**config.mk**
```make
export PLATFORM = asap7
export DESIGN_NAME = trim_sar_ctrl_flat
export DESIGN_NICKNAME = d
export VERILOG_FILES = /design/src/rtl/trim_pkg.sv /design/src/rtl/trim_sar_ctrl_if.sv /design/src/rtl/trim_sync2.sv /design/src/rtl/trim_sar_ctrl.sv /design/src/flat_wrapper.sv
export SDC_FILE = /design/constraint.sdc
export NUM_CORES = 1
export LEC_CHECK = 0
export ABC_CLOCK_PERIOD_IN_PS = 485
export BUFFER_PORTS_ARGS = -buffer_cell BUFx2_ASAP7_75t_R
export CAP_MARGIN = 10
export CORE_MARGIN = 1.5
export CORE_UTILIZATION = 36
export CORNER = BC
export CTS_CLUSTER_SIZE = 30
export DETAILED_ROUTE_END_ITERATION = 10
export HOLD_SLACK_MARGIN = 8.0
export PLACE_DENSITY = 0.63
export SYNTH_ARGS = -nofsm -noshare
export SYNTH_HDL_FRONTEND = slang
export SYNTH_SLANG_ARGS = --single-unit
```
**constraint.sdc**
```tcl
# times in ps, capacitances in fF
create_clock -name CLK50 -period 485 [get_ports CLK50]
set_input_delay 72.75 -clock CLK50 [delete_from_list [all_inputs] [get_ports CLK50]]
set_output_delay 72.75 -clock CLK50 [all_outputs]
set_load 0.5 [all_outputs]
```
**src/rtl/trim_pkg.sv**
```systemverilog
// trim_pkg: shared types and defaults for the bandgap trim SAR controller.
// Latency: n/a (declarations only).
// Backpressure: n/a.
package trim_pkg;

  localparam int DEF_CODE_W      = 12;
  localparam int DEF_SETTLE_CYC  = 50000;
  localparam int DEF_LOAD_TO_CYC = 2000000;

  // Width of a counter that must reach the larger of two cycle limits.
  function automatic int cnt_width(input int a, input int b);
    int m;
    m = (a > b) ? a : b;
    return (m < 2) ? 1 : $clog2(m + 1);
  endfunction

  localparam int DEF_CNT_W = cnt_width(DEF_SETTLE_CYC, DEF_LOAD_TO_CYC);

  typedef enum logic [2:0] {
    ST_IDLE,
    ST_SET_BIT,
    ST_LOAD,
    ST_SETTLE,
    ST_SAMPLE,
    ST_APPLY,
    ST_FINISH
  } state_t;

endpackage

```
**src/rtl/trim_sar_ctrl_if.sv**
```systemverilog
// trim_sar_ctrl_if: start/abort, comparator, loader handshake and result bundle.
// Latency: n/a (wiring only).
// Backpressure: loader stalls the controller by withholding LOAD_ACK.
interface trim_sar_ctrl_if
  import trim_pkg::*;
#(
  parameter int CODE_W = DEF_CODE_W
);
  logic              START;
  logic              ABORT;
  logic              CMP;
  logic              LOAD_REQ;
  logic [CODE_W-1:0] LOAD_CODE;
  logic              LOAD_ACK;
  logic              BUSY;
  logic              DONE;
  logic              ERR;
  logic [CODE_W-1:0] TRIM_RESULT;

  modport master (
    input  START, ABORT, CMP, LOAD_ACK,
    output LOAD_REQ, LOAD_CODE, BUSY, DONE, ERR, TRIM_RESULT
  );

  modport slave (
    output START, ABORT, CMP, LOAD_ACK,
    input  LOAD_REQ, LOAD_CODE, BUSY, DONE, ERR, TRIM_RESULT
  );
endinterface

```
**src/rtl/trim_sync2.sv**
```systemverilog
// trim_sync2: two-flop synchronizer for a slow asynchronous status line.
// Latency: 2 clk cycles from input change to q.
// Backpressure: none.
module trim_sync2
  import trim_pkg::*;
(
  input  logic clk,
  input  logic rst_n,
  input  logic d,
  output logic q
);
  logic meta;

  // Two back-to-back flops to let a metastable first stage resolve.
  always_ff @(posedge clk) begin
    if (!rst_n) begin
      meta <= 1'b0;
      q    <= 1'b0;
    end else begin
      meta <= d;
      q    <= meta;
    end
  end
endmodule

```
**src/rtl/trim_sar_ctrl.sv**
```systemverilog
// trim_sar_ctrl: MSB-first successive-approximation trim search; optional TRIM_MAJORITY_EN votes 2-of-3 comparator samples.
// Latency: START->DONE = 1 + CODE_W*(1 + handshake + SETTLE_CYC + 1 [+2*gap]) + handshake + 1 cycles.
// Backpressure: every trial code waits for LOAD_ACK; LOAD_TO_CYC cycles without it sets sticky ERR and returns to IDLE.
module trim_sar_ctrl
  import trim_pkg::*;
#(
  parameter int CODE_W      = DEF_CODE_W,
  parameter int SETTLE_CYC  = DEF_SETTLE_CYC,
  parameter int LOAD_TO_CYC = DEF_LOAD_TO_CYC
) (
  input logic             CLK50,
  input logic             RST_N,
  trim_sar_ctrl_if.master bus
);
  localparam int IDX_W = (CODE_W > 1) ? $clog2(CODE_W) : 1;
  localparam int CW    = cnt_width(SETTLE_CYC, LOAD_TO_CYC);

  state_t            state;
  logic [IDX_W-1:0]  idx;
  logic [CODE_W-1:0] code;
  logic [CODE_W-1:0] result;
  logic [CW-1:0]     cnt;
  logic [CW-1:0]     cnt_inc;
  logic              load_req;
  logic              busy;
  logic              done;
  logic              err;
  logic              cmp_s;
  logic              cmp_vote;
  logic              sample_last;

  trim_sync2 u_cmp_sync (
    .clk   (CLK50),
    .rst_n (RST_N),
    .d     (bus.CMP),
    .q     (cmp_s)
  );

  // Counter holds at all-ones instead of wrapping.
  assign cnt_inc = (cnt == {CW{1'b1}}) ? cnt : cnt + 1'b1;

`ifdef TRIM_MAJORITY_EN
  localparam int GAP = (SETTLE_CYC / 4 > 0) ? SETTLE_CYC / 4 : 1;
  // smp[1] = first sample (end of settle), smp[0] = second; cmp_s is the third.
  logic [1:0] smp;
  assign sample_last = (cnt == CW'(2 * GAP));
  assign cmp_vote    = (smp[1] & smp[0]) | (smp[1] & cmp_s) | (smp[0] & cmp_s);
`else
  assign sample_last = 1'b1;
  assign cmp_vote    = cmp_s;
`endif

  // Search sequencer: all outputs are registered here; ABORT overrides everything but reset.
  always_ff @(posedge CLK50) begin
    if (!RST_N) begin
      state    <= ST_IDLE;
      idx      <= IDX_W'(CODE_W - 1);
      code     <= '0;
      result   <= '0;
      cnt      <= '0;
      load_req <= 1'b0;
      busy     <= 1'b0;
      done     <= 1'b0;
      err      <= 1'b0;
`ifdef TRIM_MAJORITY_EN
      smp      <= '0;
`endif
    end else if (bus.ABORT) begin
      state    <= ST_IDLE;
      load_req <= 1'b0;
      busy     <= 1'b0;
      done     <= 1'b0;
    end else begin
      done <= 1'b0;
      case (state)
        ST_IDLE: begin
          // A START landing on the DONE cycle belongs to the finished search.
          if (bus.START && !done) begin
            code  <= '0;
            err   <= 1'b0;
            busy  <= 1'b1;
            idx   <= IDX_W'(CODE_W - 1);
            state <= ST_SET_BIT;
          end
        end
        ST_SET_BIT: begin
          code[idx] <= 1'b1;
          load_req  <= 1'b1;
          cnt       <= '0;
          state     <= ST_LOAD;
        end
        ST_LOAD, ST_APPLY: begin
          if (bus.LOAD_ACK) begin
            load_req <= 1'b0;
            cnt      <= '0;
            state    <= (state == ST_LOAD) ? ST_SETTLE : ST_FINISH;
          end else if (cnt >= CW'(LOAD_TO_CYC - 1)) begin
            err      <= 1'b1;
            busy     <= 1'b0;
            load_req <= 1'b0;
            state    <= ST_IDLE;
          end else begin
            cnt <= cnt_inc;
          end
        end
        ST_SETTLE: begin
          if (cnt >= CW'(SETTLE_CYC - 1)) begin
            cnt   <= '0;
            state <= ST_SAMPLE;
          end else begin
            cnt <= cnt_inc;
          end
        end
        ST_SAMPLE: begin
          if (sample_last) begin
            if (cmp_vote) code[idx] <= 1'b0;
            cnt <= '0;
            if (idx == '0) begin
              // Final code goes straight out; the cleared bit is visible with LOAD_REQ.
              load_req <= 1'b1;
              state    <= ST_APPLY;
            end else begin
              idx   <= idx - 1'b1;
              state <= ST_SET_BIT;
            end
          end else begin
`ifdef TRIM_MAJORITY_EN
            if (cnt == '0 || cnt == CW'(GAP)) smp <= {smp[0], cmp_s};
`endif
            cnt <= cnt_inc;
          end
        end
        ST_FINISH: begin
          result <= code;
          done   <= 1'b1;
          busy   <= 1'b0;
          state  <= ST_IDLE;
        end
        default: state <= ST_IDLE;
      endcase
    end
  end

  assign bus.LOAD_REQ    = load_req;
  assign bus.LOAD_CODE   = code;
  assign bus.BUSY        = busy;
  assign bus.DONE        = done;
  assign bus.ERR         = err;
  assign bus.TRIM_RESULT = result;
endmodule

```
**src/flat_wrapper.sv**
```systemverilog
// flat-port wrapper written by rule: the top's interface ports become plain ports
module trim_sar_ctrl_flat import trim_pkg::*;
#(
  parameter int CODE_W      = DEF_CODE_W,
  parameter int SETTLE_CYC  = DEF_SETTLE_CYC,
  parameter int LOAD_TO_CYC = DEF_LOAD_TO_CYC
)
  (CLK50, RST_N, bus_START, bus_ABORT, bus_CMP, bus_LOAD_ACK, bus_LOAD_REQ, bus_LOAD_CODE, bus_BUSY, bus_DONE, bus_ERR, bus_TRIM_RESULT);
  trim_sar_ctrl_if #(.CODE_W(CODE_W)) bus_i ();
  input logic CLK50;
  input logic RST_N;
  input wire logic [$bits(bus_i.START)-1:0] bus_START;
  input wire logic [$bits(bus_i.ABORT)-1:0] bus_ABORT;
  input wire logic [$bits(bus_i.CMP)-1:0] bus_CMP;
  input wire logic [$bits(bus_i.LOAD_ACK)-1:0] bus_LOAD_ACK;
  output wire logic [$bits(bus_i.LOAD_REQ)-1:0] bus_LOAD_REQ;
  output wire logic [$bits(bus_i.LOAD_CODE)-1:0] bus_LOAD_CODE;
  output wire logic [$bits(bus_i.BUSY)-1:0] bus_BUSY;
  output wire logic [$bits(bus_i.DONE)-1:0] bus_DONE;
  output wire logic [$bits(bus_i.ERR)-1:0] bus_ERR;
  output wire logic [$bits(bus_i.TRIM_RESULT)-1:0] bus_TRIM_RESULT;
  assign bus_i.START = bus_START;
  assign bus_i.ABORT = bus_ABORT;
  assign bus_i.CMP = bus_CMP;
  assign bus_i.LOAD_ACK = bus_LOAD_ACK;
  assign bus_LOAD_REQ = bus_i.LOAD_REQ;
  assign bus_LOAD_CODE = bus_i.LOAD_CODE;
  assign bus_BUSY = bus_i.BUSY;
  assign bus_DONE = bus_i.DONE;
  assign bus_ERR = bus_i.ERR;
  assign bus_TRIM_RESULT = bus_i.TRIM_RESULT;
  trim_sar_ctrl #(.CODE_W(CODE_W), .SETTLE_CYC(SETTLE_CYC), .LOAD_TO_CYC(LOAD_TO_CYC)) u_core (.CLK50(CLK50), .RST_N(RST_N), .bus(bus_i));
endmodule
```
==> metrics.txt, run 1 <==
# TYPE chip_impl_metric gauge
chip_impl_info{name="status",value="complete, no violations"} 1
chip_impl_metric{name="tightest_pin_transition",unit="ps"} 149.8
chip_impl_metric{name="final_critical_path_setup_slack",unit="ps"} 207.2
chip_impl_info{name="synth_top_cell_by_area",value="DFFHQNx1_ASAP7_75t_R"} 1
chip_impl_metric{name="die_w",unit="um"} 14.72
chip_impl_metric{name="area_growth",unit="%"} 8.463
chip_impl_metric{name="vias_per_cell",unit=""} 7.259
chip_impl_metric{name="finalSetupViolCount",unit=""} 0
chip_impl_metric{name="avgSynthCellArea",unit="sq um"} 0.1224
chip_impl_metric{name="fp-row-count",unit=""} 42
chip_impl_metric{name="yosys.area_share.simple",unit="%"} 28.69
chip_impl_metric{name="yosys_register_bits",unit=""} 58
chip_impl_metric{name="whs",unit="ps"} 33.22
chip_impl_info{name="cts_tree",value="built"} 1
chip_impl_metric{name="clk_latency",unit="ps"} 46
chip_impl_metric{name="max_freq",unit="MHz"} 3600
chip_impl_metric{name="pre_cts_ws",unit="ps"} 186.7
chip_impl_metric{name="critical_path.max_fanout",unit=""} 13
chip_impl_metric{name="post_synth_xor_area_fraction",unit="%"} 2.919
chip_impl_metric{name="synth.lib_cells_used.distinct",unit=""} 30
chip_impl_metric{name="compound_gate_fraction_of_synth_area",unit="%"} 23.86
chip_impl_metric{name="drtPass1Iterations",unit=""} 5
chip_impl_metric{name="fin_tns_setup",unit="ps"} 0
chip_impl_metric{name="place.gp.congestion",unit=""} 0.5217
chip_impl_metric{name="synth_sequential_area_ratio",unit="%"} 34.21
chip_impl_metric{name="drc",unit=""} 0
chip_impl_metric{name="syn-num-nets",unit=""} 410
chip_impl_metric{name="numPortBuffers",unit=""} 33
chip_impl_metric{name="synth_adder_area_share",unit="%"} 0
chip_impl_metric{name="power-per-cell-area",unit="nW/um^2"} 7585
chip_impl_metric{name="setup.reg_to_reg.worst_slack",unit="ps"} 207
chip_impl_metric{name="final.period_utilization",unit="%"} 57.27
chip_impl_metric{name="initial_standard_cell_utilization_of_the_core",unit="%"} 37.38
chip_impl_metric{name="antennaDiodeCount",unit=""} 0
chip_impl_metric{name="wl_per_cell",unit="um"} 1.925
chip_impl_metric{name="postRouteWirelength",unit="um"} 972
chip_impl_metric{name="globalRouteOverflowTotal",unit=""} 0
chip_impl_metric{name="vdd.ir_drop.worst",unit="V"} 0.002982
chip_impl_metric{name="hpwlAfterDp",unit="um"} 693.6
chip_impl_metric{name="syn-instance-count",unit=""} 404
chip_impl_metric{name="top_level_ports",unit=""} 34
chip_impl_metric{name="floorplan.die_area",unit="sq um"} 216.6
chip_impl_metric{name="clock-sinks",unit=""} 58
chip_impl_metric{name="num_vias",unit=""} 3666
chip_impl_info{name="largest_family_of_logic_cells_by_synthesized_area",value="simple AND/OR/NAND/NOR gates"} 1
chip_impl_info{name="grt_setup_unrepaired",value="false"} 1
chip_impl_metric{name="detailroute.wirelength.m3",unit="um"} 478
chip_impl_metric{name="power_leakage",unit="uW"} 0.03576
chip_impl_info{name="timing.setup.critical_path_class",value="flop to flop"} 1
chip_impl_info{name="critPathCaptureType",value="flop"} 1
chip_impl_metric{name="drive_above_1_share",unit="%"} 31.59
chip_impl_metric{name="core_area",unit="sq um"} 132.3
chip_impl_metric{name="m4_length",unit="um"} 77
chip_impl_metric{name="worst-endpoint-required",unit="ps"} 529
chip_impl_info{name="cp-start-kind",value="flop"} 1
chip_impl_metric{name="synth_top_cell_area_share",unit="%"} 34.21
chip_impl_metric{name="power.total",unit="uW"} 406.8
chip_impl_metric{name="timing.final.max_slew_violations",unit=""} 0
chip_impl_metric{name="cts_buffer_depth",unit=""} 2
chip_impl_metric{name="ys_warn_count",unit=""} 1
chip_impl_metric{name="postCtsResizedCells",unit=""} 0
chip_impl_info{name="synth.area.top_cells",value="DFFHQNx1_ASAP7_75t_R, OA211x2_ASAP7_75t_R, INVx1_ASAP7_75t_R"} 1
chip_impl_metric{name="final_period_minus_worst_setup_slack",unit="ps"} 277.8
chip_impl_metric{name="die_height",unit="um"} 14.72
chip_impl_metric{name="first_global_vias",unit=""} 3311
chip_impl_metric{name="final_antenna_net_count",unit=""} 0
chip_impl_metric{name="post-cts-setup-buffers",unit=""} 0
chip_impl_metric{name="path_clk_slew",unit="ps"} 15
chip_impl_metric{name="skew_final",unit="ps"} 3.413
chip_impl_metric{name="final.fill_count",unit=""} 677
chip_impl_metric{name="worst-endpoint-arrival",unit="ps"} 322
chip_impl_metric{name="global_route.usage.total",unit="%"} 5.509
chip_impl_metric{name="first_pass_grt_wire_length",unit="um"} 1561
chip_impl_info{name="highest-signal-layer",value="M5"} 1
chip_impl_info{name="hp-class",value="flop to flop"} 1
chip_impl_metric{name="hold_violations",unit=""} 0
chip_impl_metric{name="postCtsHoldBufs",unit=""} 0
chip_impl_metric{name="drt_iter0_drc",unit=""} 121
chip_impl_info{name="clockRootBuffer",value="BUFx4_ASAP7_75t_R"} 1
chip_impl_metric{name="max-slew-margin-rel",unit="%"} 53.19
chip_impl_metric{name="m2_routed_length",unit="um"} 393
chip_impl_metric{name="cap_viol_max_count",unit=""} 0
chip_impl_metric{name="largest_net_degree_at_the_start_of_global_routing",unit=""} 41
chip_impl_metric{name="number_of_levels_in_the_clock_h_tree",unit=""} 3
chip_impl_metric{name="num-nets-final",unit=""} 422
chip_impl_metric{name="number_of_cts_inserted_buffers",unit=""} 9
chip_impl_metric{name="synthesis.area",unit="sq um"} 49.44
placed cells by master, fill, tap and decap left out, drive strengths merged, types with 5 or more instances in the layout:
cell type / n
OAI21: 11
INV: 54
NOR2: 18
OA211: 33
BUF: 47
OR2: 7
OR5: 11
OR4: 16
AND5: 5
AND4: 8
AND3: 18
AND2: 15
AO32: 18
AO21: 18
OR3: 19
DFFHQN: 58
NAND2: 26
OA21: 17
XNOR2: 6
per-layer routing:
layer  vias up  track usage [%]
M1        1475                -
M2        1987            12.62
M3         185            10.99
M4          19            1.918
M5           0            1.205
M6           0                0
M7           -                0
Yosys cell counts, drive strengths merged:
cell type,instances
OR3,19
NAND3,3
OA22,1
AOI21,3
AO31,1
OR5,11
AO21,18
AO32,18
NOR3,2
AND5,5
AO221,2
OA211,33
DFFHQN,58
AND4,8
XNOR2,6
OR2,7
OA221,1
OAI21,11
INV,52
AND3,18
BUF,32
OA21,17
NAND2,26
OR4,16
XOR2,3
AND2,15
NOR2,18
cell type report:
class	count	area (sq um)	share of cell area (%)
clock buffers	14	2.012	3.752
clock inverters	2	0.1458	0.2719
inverters	52	2.274	4.241
multi-input cells	262	27.43	51.14
flip-flops and latches	58	16.91	31.54
well taps	84	2.449	4.568
repair buffers	33	2.406	4.486
state kept, by name, indices dropped and copies added (netlist names):
name	flops
u_core.bus.ERR	1
u_core.idx	4
u_core.u_cmp_sync.meta	1
u_core.state	3
u_core.u_cmp_sync.q	1
u_core.bus.LOAD_CODE	12
u_core.cnt	21
u_core.bus.LOAD_REQ	1
u_core.bus.BUSY	1
u_core.bus.DONE	1
u_core.bus.TRIM_RESULT	12
final timing paths:
kind | start | end | cells past startpoint
setup / recovery | u_core.state[2] | u_core.bus.LOAD_CODE[1] | 6
hold / removal | u_core.u_cmp_sync.meta | u_core.u_cmp_sync.q | 1
setup reg to reg | u_core.state[2] | u_core.bus.LOAD_CODE[1] | 6
hold reg to reg | u_core.u_cmp_sync.meta | u_core.u_cmp_sync.q | 1
power breakdown:
group / total, uW / switching, uW / internal, uW
clock: 178 / 69.8 / 109
sequential: 187 / 3.38 / 183
combinational: 41.7 / 25.9 / 15.8
total: 407 / 99.1 / 308
metrics by stage:
stage	utilization (%)	area [sq um]	instances
after floorplan	-	49.44	404
after global placement	38.91	51.47	489
after detailed placement	38.91	51.47	489
after CTS	40.54	53.63	505
after global routing	40.54	53.63	505
final	40.54	53.63	505
critical path: stages (launching register included):
cell,delay (ps)
DFFHQNx1_ASAP7_75t_R,65
AND3x1_ASAP7_75t_R,25
OA21x2_ASAP7_75t_R,21
NOR2x1_ASAP7_75t_R,24
AND3x1_ASAP7_75t_R,48
AOI21x1_ASAP7_75t_R,41
OA211x2_ASAP7_75t_R,45
cell families after synthesis:
family / after synthesis
buffers and inverters: 84
AND/OR/NAND/NOR: 148
AO/OA/AOI/OAI: 105
XOR/XNOR: 9
flip-flops: 58
Power figures use the tool's default switching activity.
==> inputs of run 2 (changes only) <==
- ABC_AREA: unset -> 1
- ABC_CLOCK_PERIOD_IN_PS: 485 -> 260
- PLACE_DENSITY: 0.63 -> 0.62
- clock period: 485 -> 260 ps (I/O delays scaled with it)
==> run 2 against run 1 <==
Compared with the run above: sequential cell count stayed put; worst hold slack got worse by 21 ps; non-clock buffer count grew 17; final cell count grew 30%; utilization increased by 0.52 points; final area grew 26%; total power up 92%; synthesized area grew 23%; die area grew 18%; critical path type unchanged; largest power group is now the clock network.
==> metrics.txt, run 2 <==
# TYPE chip_impl_metric gauge
chip_impl_info{name="register_with_the_most_flip_flops",value="u_core.cnt"} 1
chip_impl_metric{name="postRouteWirelength",unit="um"} 1161
chip_impl_metric{name="avgSynthCellArea",unit="sq um"} 0.1162
chip_impl_metric{name="vdd.ir_drop.worst",unit="V"} 0.003653
chip_impl_metric{name="m4_length",unit="um"} 87
chip_impl_metric{name="place.gp.congestion",unit=""} 0.5113
chip_impl_metric{name="synth_sequential_area_ratio",unit="%"} 27.78
chip_impl_metric{name="largest_net_degree_at_the_start_of_global_routing",unit=""} 26
chip_impl_metric{name="path_clk_slew",unit="ps"} 17
chip_impl_info{name="clockRootBuffer",value="BUFx4_ASAP7_75t_R"} 1
chip_impl_metric{name="max-slew-margin-rel",unit="%"} 73.20
chip_impl_metric{name="finalSetupViolCount",unit=""} 0
chip_impl_info{name="synthTopCellsByCount",value="INVx1_ASAP7_75t_R, NAND2x1_ASAP7_75t_R, NOR2x1_ASAP7_75t_R"} 1
chip_impl_metric{name="max_ffs_per_register",unit=""} 21
chip_impl_metric{name="area_growth",unit="%"} 10.95
chip_impl_info{name="grt_setup_unrepaired",value="false"} 1
chip_impl_metric{name="worst-endpoint-arrival",unit="ps"} 275
chip_impl_metric{name="cap_viol_max_count",unit=""} 0
chip_impl_info{name="status",value="complete, no violations"} 1
chip_impl_metric{name="syn-instance-count",unit=""} 524
chip_impl_metric{name="clk_latency",unit="ps"} 48
chip_impl_metric{name="wl_per_cell",unit="um"} 1.762
chip_impl_metric{name="ys_async_sr_fraction",unit="%"} 0
chip_impl_info{name="synth_ff_type",value="DFFHQNx1_ASAP7_75t_R"} 1
chip_impl_metric{name="drc",unit=""} 0
chip_impl_metric{name="floorplan.die_area",unit="sq um"} 256.1
chip_impl_info{name="r2r_start",value="u_core.cnt[0]"} 1
chip_impl_metric{name="postCtsResizedCells",unit=""} 0
chip_impl_metric{name="power.total",unit="uW"} 782.1
chip_impl_info{name="min_to",value="u_core.idx[2]"} 1
chip_impl_metric{name="vias_per_cell",unit=""} 6.413
chip_impl_metric{name="finalNonFillerCells",unit=""} 659
chip_impl_info{name="timing.rr.end",value="u_core.cnt[6]"} 1
chip_impl_metric{name="num-nets-final",unit=""} 566
chip_impl_metric{name="core_area",unit="sq um"} 164.5
chip_impl_metric{name="critical_path.max_fanout",unit=""} 8
chip_impl_metric{name="ys_warn_count",unit=""} 1
chip_impl_metric{name="numPortBuffers",unit=""} 33
chip_impl_metric{name="whs_path_depth",unit=""} 3
chip_impl_info{name="cpLargestDelayFamily",value="simple AND/OR/NAND/NOR gates"} 1
chip_impl_metric{name="max_stage_delay",unit="ps"} 54
chip_impl_metric{name="fp-row-count",unit=""} 47
chip_impl_metric{name="top_level_ports",unit=""} 34
chip_impl_metric{name="final.period_utilization",unit="%"} 92.18
chip_impl_metric{name="placed_cells",unit=""} 642
chip_impl_info{name="critical-path-slowest-cell",value="DFFHQNx1_ASAP7_75t_R"} 1
chip_impl_metric{name="number_of_cts_inserted_buffers",unit=""} 9
chip_impl_metric{name="yosys_register_bits",unit=""} 58
chip_impl_metric{name="globalRouteOverflowTotal",unit=""} 0
chip_impl_metric{name="drtPass1Iterations",unit=""} 4
chip_impl_metric{name="die_w",unit="um"} 16.00
chip_impl_metric{name="skew_final",unit="ps"} 2.782
chip_impl_info{name="mostFrequentLayoutCell",value="INVx1_ASAP7_75t_R"} 1
chip_impl_metric{name="m2_routed_length",unit="um"} 482
chip_impl_info{name="timing.setup.critical_path_class",value="flop to flop"} 1
chip_impl_info{name="hp-class",value="input port to flop"} 1
chip_impl_info{name="cts_tree",value="built"} 1
chip_impl_metric{name="first_pass_grt_wire_length",unit="um"} 1956
chip_impl_metric{name="setup.reg_to_reg.worst_slack",unit="ps"} 20
chip_impl_metric{name="power-per-cell-area",unit="nW/um^2"} 11580
chip_impl_metric{name="fin_tns_setup",unit="ps"} 0
chip_impl_metric{name="tightest_pin_transition",unit="ps"} 85.75
chip_impl_info{name="timing.hold.worst.start",value="bus_ABORT"} 1
chip_impl_metric{name="detailroute.wirelength.m3",unit="um"} 566
chip_impl_metric{name="drt_iter0_drc",unit=""} 74
chip_impl_metric{name="max_freq",unit="MHz"} 4172
chip_impl_metric{name="timing.final.max_slew_violations",unit=""} 0
chip_impl_info{name="layout_common_cells",value="INVx1_ASAP7_75t_R, NAND2x1_ASAP7_75t_R, NOR2x1_ASAP7_75t_R, DFFHQNx1_ASAP7_75t_R, AOI21x1_ASAP7_75t_R"} 1
chip_impl_metric{name="postCtsHoldBufs",unit=""} 1
chip_impl_metric{name="first_global_vias",unit=""} 4092
chip_impl_metric{name="reg2regPathDepth",unit=""} 9
chip_impl_metric{name="global_route.usage.total",unit="%"} 5.779
chip_impl_metric{name="worst-endpoint-required",unit="ps"} 295
chip_impl_metric{name="synth_top_cell_area_share",unit="%"} 27.78
chip_impl_metric{name="syn-num-nets",unit=""} 530
chip_impl_metric{name="power_leakage",unit="uW"} 0.04254
chip_impl_info{name="synth_top_cell_by_area",value="DFFHQNx1_ASAP7_75t_R"} 1
chip_impl_info{name="highest-signal-layer",value="M5"} 1
chip_impl_metric{name="final_antenna_net_count",unit=""} 0
chip_impl_info{name="cp_cell_sequence",value="NOR2x2, NAND2x2, NAND2x1, NAND2x1, AOI21x1, OAI21x1, BUFx6f, NAND3x1, AOI21x1"} 1
chip_impl_metric{name="hold_violations",unit=""} 0
chip_impl_metric{name="cts_buffer_depth",unit=""} 2
chip_impl_metric{name="synth.lib_cells_used.distinct",unit=""} 31
chip_impl_metric{name="antennaDiodeCount",unit=""} 0
chip_impl_metric{name="hpwlAfterDp",unit="um"} 883.9
chip_impl_metric{name="timing.critical_path.buf_inv",unit=""} 1
chip_impl_metric{name="initial_standard_cell_utilization_of_the_core",unit="%"} 37.01
chip_impl_info{name="critPathCaptureType",value="flop"} 1
chip_impl_metric{name="final_period_minus_worst_setup_slack",unit="ps"} 239.7
chip_impl_metric{name="clock-sinks",unit=""} 58
chip_impl_info{name="most_numerous_cell_in_the_yosys_netlist",value="INVx1_ASAP7_75t_R"} 1
chip_impl_metric{name="final.fill_count",unit=""} 827
chip_impl_metric{name="die_height",unit="um"} 16.00
chip_impl_metric{name="synthesis.area",unit="sq um"} 60.87
chip_impl_metric{name="whs",unit="ps"} 12.51
chip_impl_metric{name="post-cts-setup-buffers",unit=""} 0
chip_impl_metric{name="number_of_levels_in_the_clock_h_tree",unit=""} 3
chip_impl_metric{name="num_vias",unit=""} 4226
chip_impl_metric{name="drive_above_1_share",unit="%"} 22.12
chip_impl_info{name="synth.area.top_cells",value="DFFHQNx1_ASAP7_75t_R, NAND2x1_ASAP7_75t_R, NOR2x1_ASAP7_75t_R"} 1
chip_impl_info{name="cp-start-kind",value="flop"} 1
## run 2: changes by cell type after synthesis, sizes merged, moves of 20 or more
| cell | previous run | this run |
|---|---|---|
| NAND2 | 26 | 73 |
| AOI21 | 3 | 42 |
| OA211 | 33 | 13 |
| NOR2 | 18 | 67 |
| NAND3 | 3 | 27 |
| OAI21 | 11 | 40 |
| INV | 52 | 84 |
## run 2: cell type report
class	instances	area [sq um]	area share, %
Clock buffer	11	1.793	2.655
Clock inverter	5	0.6707	0.9931
Inverter	84	3.791	5.613
Multi-Input combinational cell	357	37.57	55.63
Sequential cell	58	16.91	25.04
Tap cell	94	2.741	4.059
Timing Repair Buffer	50	4.053	6.002
## run 2: power breakdown
part	total [uW]	switching, uW	internal, uW	leakage [uW]
clock	353	154	198	0.00195
combinational	83.0	54.5	28.5	0.0312
sequential	347	4.73	342	0.00944
## run 2: how the worst max path moves through the flow
stage                     cells past startpoint  slack (ps)        endpoint             from
after CTS                                     9          22   u_core.cnt[4]    u_core.cnt[0]
after floorplan                              10          40   u_core.cnt[8]  u_core.state[0]
after detailed placement                      9          24  u_core.cnt[20]    u_core.cnt[0]
after global routing                          9          12   u_core.cnt[6]    u_core.cnt[0]
after global placement                        8          26  u_core.cnt[12]    u_core.cnt[0]
final                                         9          20   u_core.cnt[6]    u_core.cnt[0]
## run 2: through the flow
stage                     worst slack, ps  area, sq um  utilization, %
final                               20.33        67.53           41.06
after global routing                11.73        67.53           41.06
after CTS                           21.54        67.53           41.06
after detailed placement            24.15        65.00           39.52
after global placement              26.49        65.00           39.52
after floorplan                     40.30        60.87               -
## run 2: metal layers
| metal | up-vias | GRT usage, % |
|---|---|---|
| M1 | 1762 | - |
| M2 | 2280 | 12.90 |
| M3 | 160 | 11.52 |
| M4 | 24 | 2.033 |
| M5 | 0 | 1.511 |
| M6 | 0 | 0 |
| M7 | - | 0 |
## run 2: tightest hold or removal path: stages
cell and delay (ps):
BUFx2_ASAP7_75t_R 13, OR4x1_ASAP7_75t_R 13, AOI21x1_ASAP7_75t_R 7
## run 2: cells by family (layout without fill, tap and decap cells)
| kind of cell | after synthesis | in the layout | synth area share, % |
|---|---|---|---|
| XOR/XNOR | 1 | 1 | 0.2635 |
| AND/OR/NAND/NOR | 215 | 215 | 35.43 |
| buffers and inverters | 109 | 150 | 10.49 |
| flip-flops | 58 | 58 | 27.78 |
| AO/OA/AOI/OAI | 141 | 141 | 26.04 |
==> inputs of run 3 (changes only) <==
--- a/config.mk
+++ b/config.mk
@@ -10,3 +10,3 @@
 export BUFFER_PORTS_ARGS = -buffer_cell BUFx2_ASAP7_75t_R
-export CAP_MARGIN = 10
+export CORE_ASPECT_RATIO = 0.8
 export CORE_MARGIN = 1.5
--- a/constraint.sdc
+++ b/constraint.sdc
@@ -4,2 +4,2 @@
 set_output_delay 39 -clock CLK50 [all_outputs]
-set_load 0.5 [all_outputs]
+set_load 10 [all_outputs]
==> run 3 against run 2 <==
Compared with the run above: clock skew grew 0.46 ps; die area grew 0.19%; register-to-register slack improved by 4 ps; routed wire length is 2.1% higher; sequential cell count did not move; final area down 2.0%; non-clock buffer count down 1.
==> metrics.txt, run 3 (same netlist as run 2, synthesis figures left out) <==
# TYPE chip_impl_metric gauge
chip_impl_info{name="status",value="complete, no violations"} 1
chip_impl_metric{name="place.gp.congestion",unit=""} 0.5723
chip_impl_metric{name="skew_final",unit="ps"} 3.242
chip_impl_metric{name="numPortBuffers",unit=""} 33
chip_impl_metric{name="area_growth",unit="%"} 8.695
chip_impl_metric{name="m4_length",unit="um"} 102
chip_impl_metric{name="num-nets-final",unit=""} 565
chip_impl_metric{name="number_of_levels_in_the_clock_h_tree",unit=""} 3
chip_impl_metric{name="largest_net_degree_at_the_start_of_global_routing",unit=""} 26
chip_impl_metric{name="detailroute.wirelength.m3",unit="um"} 519
chip_impl_metric{name="top_level_ports",unit=""} 34
chip_impl_metric{name="drive_above_1_share",unit="%"} 21.99
chip_impl_metric{name="antennaDiodeCount",unit=""} 0
chip_impl_metric{name="clk_latency",unit="ps"} 48
chip_impl_metric{name="power-per-cell-area",unit="nW/um^2"} 10470
chip_impl_metric{name="postRouteWirelength",unit="um"} 1185
chip_impl_metric{name="whs_path_depth",unit=""} 3
chip_impl_metric{name="dpl_cell_area",unit="sq um"} 64.56
chip_impl_metric{name="finish.instance_area",unit="sq um"} 66.16
chip_impl_metric{name="worst-endpoint-arrival",unit="ps"} 269
chip_impl_info{name="min_to",value="u_core.idx[2]"} 1
chip_impl_info{name="cts_tree",value="built"} 1
chip_impl_info{name="grt_most_used_layer",value="M2"} 1
chip_impl_info{name="mostFrequentLayoutCell",value="INVx1_ASAP7_75t_R"} 1
chip_impl_metric{name="final.fill_count",unit=""} 815
chip_impl_info{name="cp_cell_sequence",value="INVx2, AND3x1, NOR2x2, NAND2x2, OAI21x1, AOI21x1, BUFx6f, NAND3x1, AOI21x1"} 1
chip_impl_info{name="timing.hold.worst.start",value="bus_ABORT"} 1
chip_impl_metric{name="tightest_pin_transition",unit="ps"} 85.23
chip_impl_info{name="r2r_start",value="u_core.state[0]"} 1
chip_impl_metric{name="cap_viol_max_count",unit=""} 0
chip_impl_metric{name="grt_use_m4",unit="%"} 1.973
chip_impl_info{name="critical-path-slowest-cell",value="DFFHQNx1_ASAP7_75t_R"} 1
chip_impl_metric{name="initial_standard_cell_utilization_of_the_core",unit="%"} 36.95
chip_impl_metric{name="postCtsResizedCells",unit=""} 0
chip_impl_metric{name="global_route.usage.total",unit="%"} 5.864
chip_impl_metric{name="use_m3",unit="%"} 10.23
chip_impl_metric{name="critical_path.max_fanout",unit=""} 23
chip_impl_info{name="layout_common_cells",value="INVx1_ASAP7_75t_R, NAND2x1_ASAP7_75t_R, NOR2x1_ASAP7_75t_R, DFFHQNx1_ASAP7_75t_R, AOI21x1_ASAP7_75t_R"} 1
chip_impl_metric{name="hold_violations",unit=""} 0
chip_impl_metric{name="core_area",unit="sq um"} 164.7
chip_impl_info{name="grt_setup_unrepaired",value="false"} 1
chip_impl_metric{name="global_route.usage.m2",unit="%"} 14.59
chip_impl_metric{name="die_height",unit="um"} 14.63
chip_impl_metric{name="post-cts-setup-buffers",unit=""} 0
chip_impl_metric{name="max_freq",unit="MHz"} 4249
chip_impl_metric{name="max-slew-margin-rel",unit="%"} 73.37
chip_impl_metric{name="first_pass_grt_wire_length",unit="um"} 1938
chip_impl_metric{name="die_w",unit="um"} 17.54
chip_impl_info{name="critPathCaptureType",value="flop"} 1
chip_impl_metric{name="globalRouteOverflowTotal",unit=""} 0
chip_impl_info{name="timing.rr.end",value="u_core.cnt[18]"} 1
chip_impl_metric{name="vdd.ir_drop.worst",unit="V"} 0.003134
chip_impl_metric{name="max_stage_delay",unit="ps"} 53
chip_impl_metric{name="final.period_utilization",unit="%"} 90.52
chip_impl_metric{name="final_period_minus_worst_setup_slack",unit="ps"} 235.4
chip_impl_info{name="cp-start-kind",value="flop"} 1
chip_impl_metric{name="final_antenna_net_count",unit=""} 0
chip_impl_metric{name="timing.critical_path.buf_inv",unit=""} 2
chip_impl_metric{name="setup.reg_to_reg.worst_slack",unit="ps"} 25
chip_impl_metric{name="max_ffs_per_register",unit=""} 21
chip_impl_info{name="clockRootBuffer",value="BUFx4_ASAP7_75t_R"} 1
chip_impl_metric{name="fin_tns_setup",unit="ps"} 0
chip_impl_metric{name="vias_per_cell",unit=""} 6.647
chip_impl_metric{name="worst-endpoint-required",unit="ps"} 294
chip_impl_metric{name="floorplan.die_area",unit="sq um"} 256.6
chip_impl_metric{name="fp-row-count",unit=""} 42
chip_impl_metric{name="power_leakage",unit="uW"} 0.04142
chip_impl_metric{name="drtPass1Iterations",unit=""} 2
chip_impl_metric{name="postCtsHoldBufs",unit=""} 1
chip_impl_metric{name="path_clk_slew",unit="ps"} 18
chip_impl_metric{name="finalSetupViolCount",unit=""} 0
chip_impl_metric{name="num_vias",unit=""} 4307
chip_impl_info{name="register_with_the_most_flip_flops",value="u_core.cnt"} 1
chip_impl_info{name="timing.critical_path.mode_cell",value="AOI21x1_ASAP7_75t_R"} 1
chip_impl_info{name="timing.setup.critical_path_class",value="flop to flop"} 1
chip_impl_metric{name="number_of_cts_inserted_buffers",unit=""} 9
chip_impl_metric{name="clock-sinks",unit=""} 58
chip_impl_metric{name="cts_buffer_depth",unit=""} 2
chip_impl_metric{name="drt_iter0_drc",unit=""} 71
chip_impl_info{name="cpLargestDelayFamily",value="simple AND/OR/NAND/NOR gates"} 1
chip_impl_info{name="hp-class",value="input port to flop"} 1
chip_impl_metric{name="m2_routed_length",unit="um"} 527
chip_impl_metric{name="drc",unit=""} 0
chip_impl_metric{name="reg2regPathDepth",unit=""} 9
chip_impl_metric{name="timing.final.max_slew_violations",unit=""} 0
chip_impl_metric{name="hpwlAfterDp",unit="um"} 895.4
chip_impl_metric{name="first_global_vias",unit=""} 3982
chip_impl_metric{name="wl_per_cell",unit="um"} 1.829
## run 3: cell count changes in the layout (fill, tap and decap cells not counted)
cell                      change
BUFx24_ASAP7_75t_R            -2
INVx3_ASAP7_75t_R             +2
BUFx4f_ASAP7_75t_R            +1
BUFx6f_ASAP7_75t_R            -1
CKINVDCx5p33_ASAP7_75t_R      -1
## run 3: worst max-delay path by stage
stage | start | to | slack [ps] | depth (start not counted)
after floorplan | u_core.state[0] | u_core.cnt[8] | 40 | 10
after global placement | u_core.cnt[0] | u_core.cnt[0] | 26 | 8
after detailed placement | u_core.cnt[0] | u_core.cnt[12] | 23 | 8
after CTS | u_core.cnt[0] | u_core.cnt[12] | 27 | 8
after global routing | u_core.cnt[0] | u_core.cnt[13] | 17 | 8
final | u_core.state[0] | u_core.cnt[18] | 25 | 9
## run 3: worst register-to-register path, stage delays in order (launching register included)
cell and delay (ps):
DFFHQNx1_ASAP7_75t_R 53, INVx2_ASAP7_75t_R 19, AND3x1_ASAP7_75t_R 33, NOR2x2_ASAP7_75t_R 21, NAND2x2_ASAP7_75t_R 14, OAI21x1_ASAP7_75t_R 11, AOI21x1_ASAP7_75t_R 14, BUFx6f_ASAP7_75t_R 26
NAND3x1_ASAP7_75t_R 22, AOI21x1_ASAP7_75t_R 10
## run 3: stage by stage
step                hold slack, ps  utilization [%]  worst slack [ps]  total power (uW)  std cells
floorplan                    32.84                -             40.30             441.2        524
detailed placement           33.08            39.19             23.00             453.1        631
CTS                          10.06            40.17             27.45             699.0        648
finish                       11.08            40.17             24.65             692.6        648
global placement             33.49            39.19             26.47             452.8        631
global route                 8.835            40.17             16.97             713.2        648
## run 3: cell type report
cell class | count | area (sq um) | share of cell area [%]
Clock buffer | 10 | 1.035 | 1.565
Clock inverter | 6 | 0.4957 | 0.7492
Inverter | 84 | 3.791 | 5.729
Multi-Input combinational cell | 357 | 37.57 | 56.79
Sequential cell | 58 | 16.91 | 25.56
Tap cell | 84 | 2.449 | 3.702
Timing Repair Buffer | 49 | 3.907 | 5.906
## run 3: power breakdown
part	switching [uW]	internal (uW)	total [uW]
Sequential	4.75	342	347
Clock	146	106	252
Combinational	65.5	28.3	93.9
## run 3: layer usage
metal	part of all wire (%)	vias up
M3	44	182
M7	0	-
M4	8.6	31
M6	0	0
M5	3.0	0
M2	44	2334
M1	-	1760
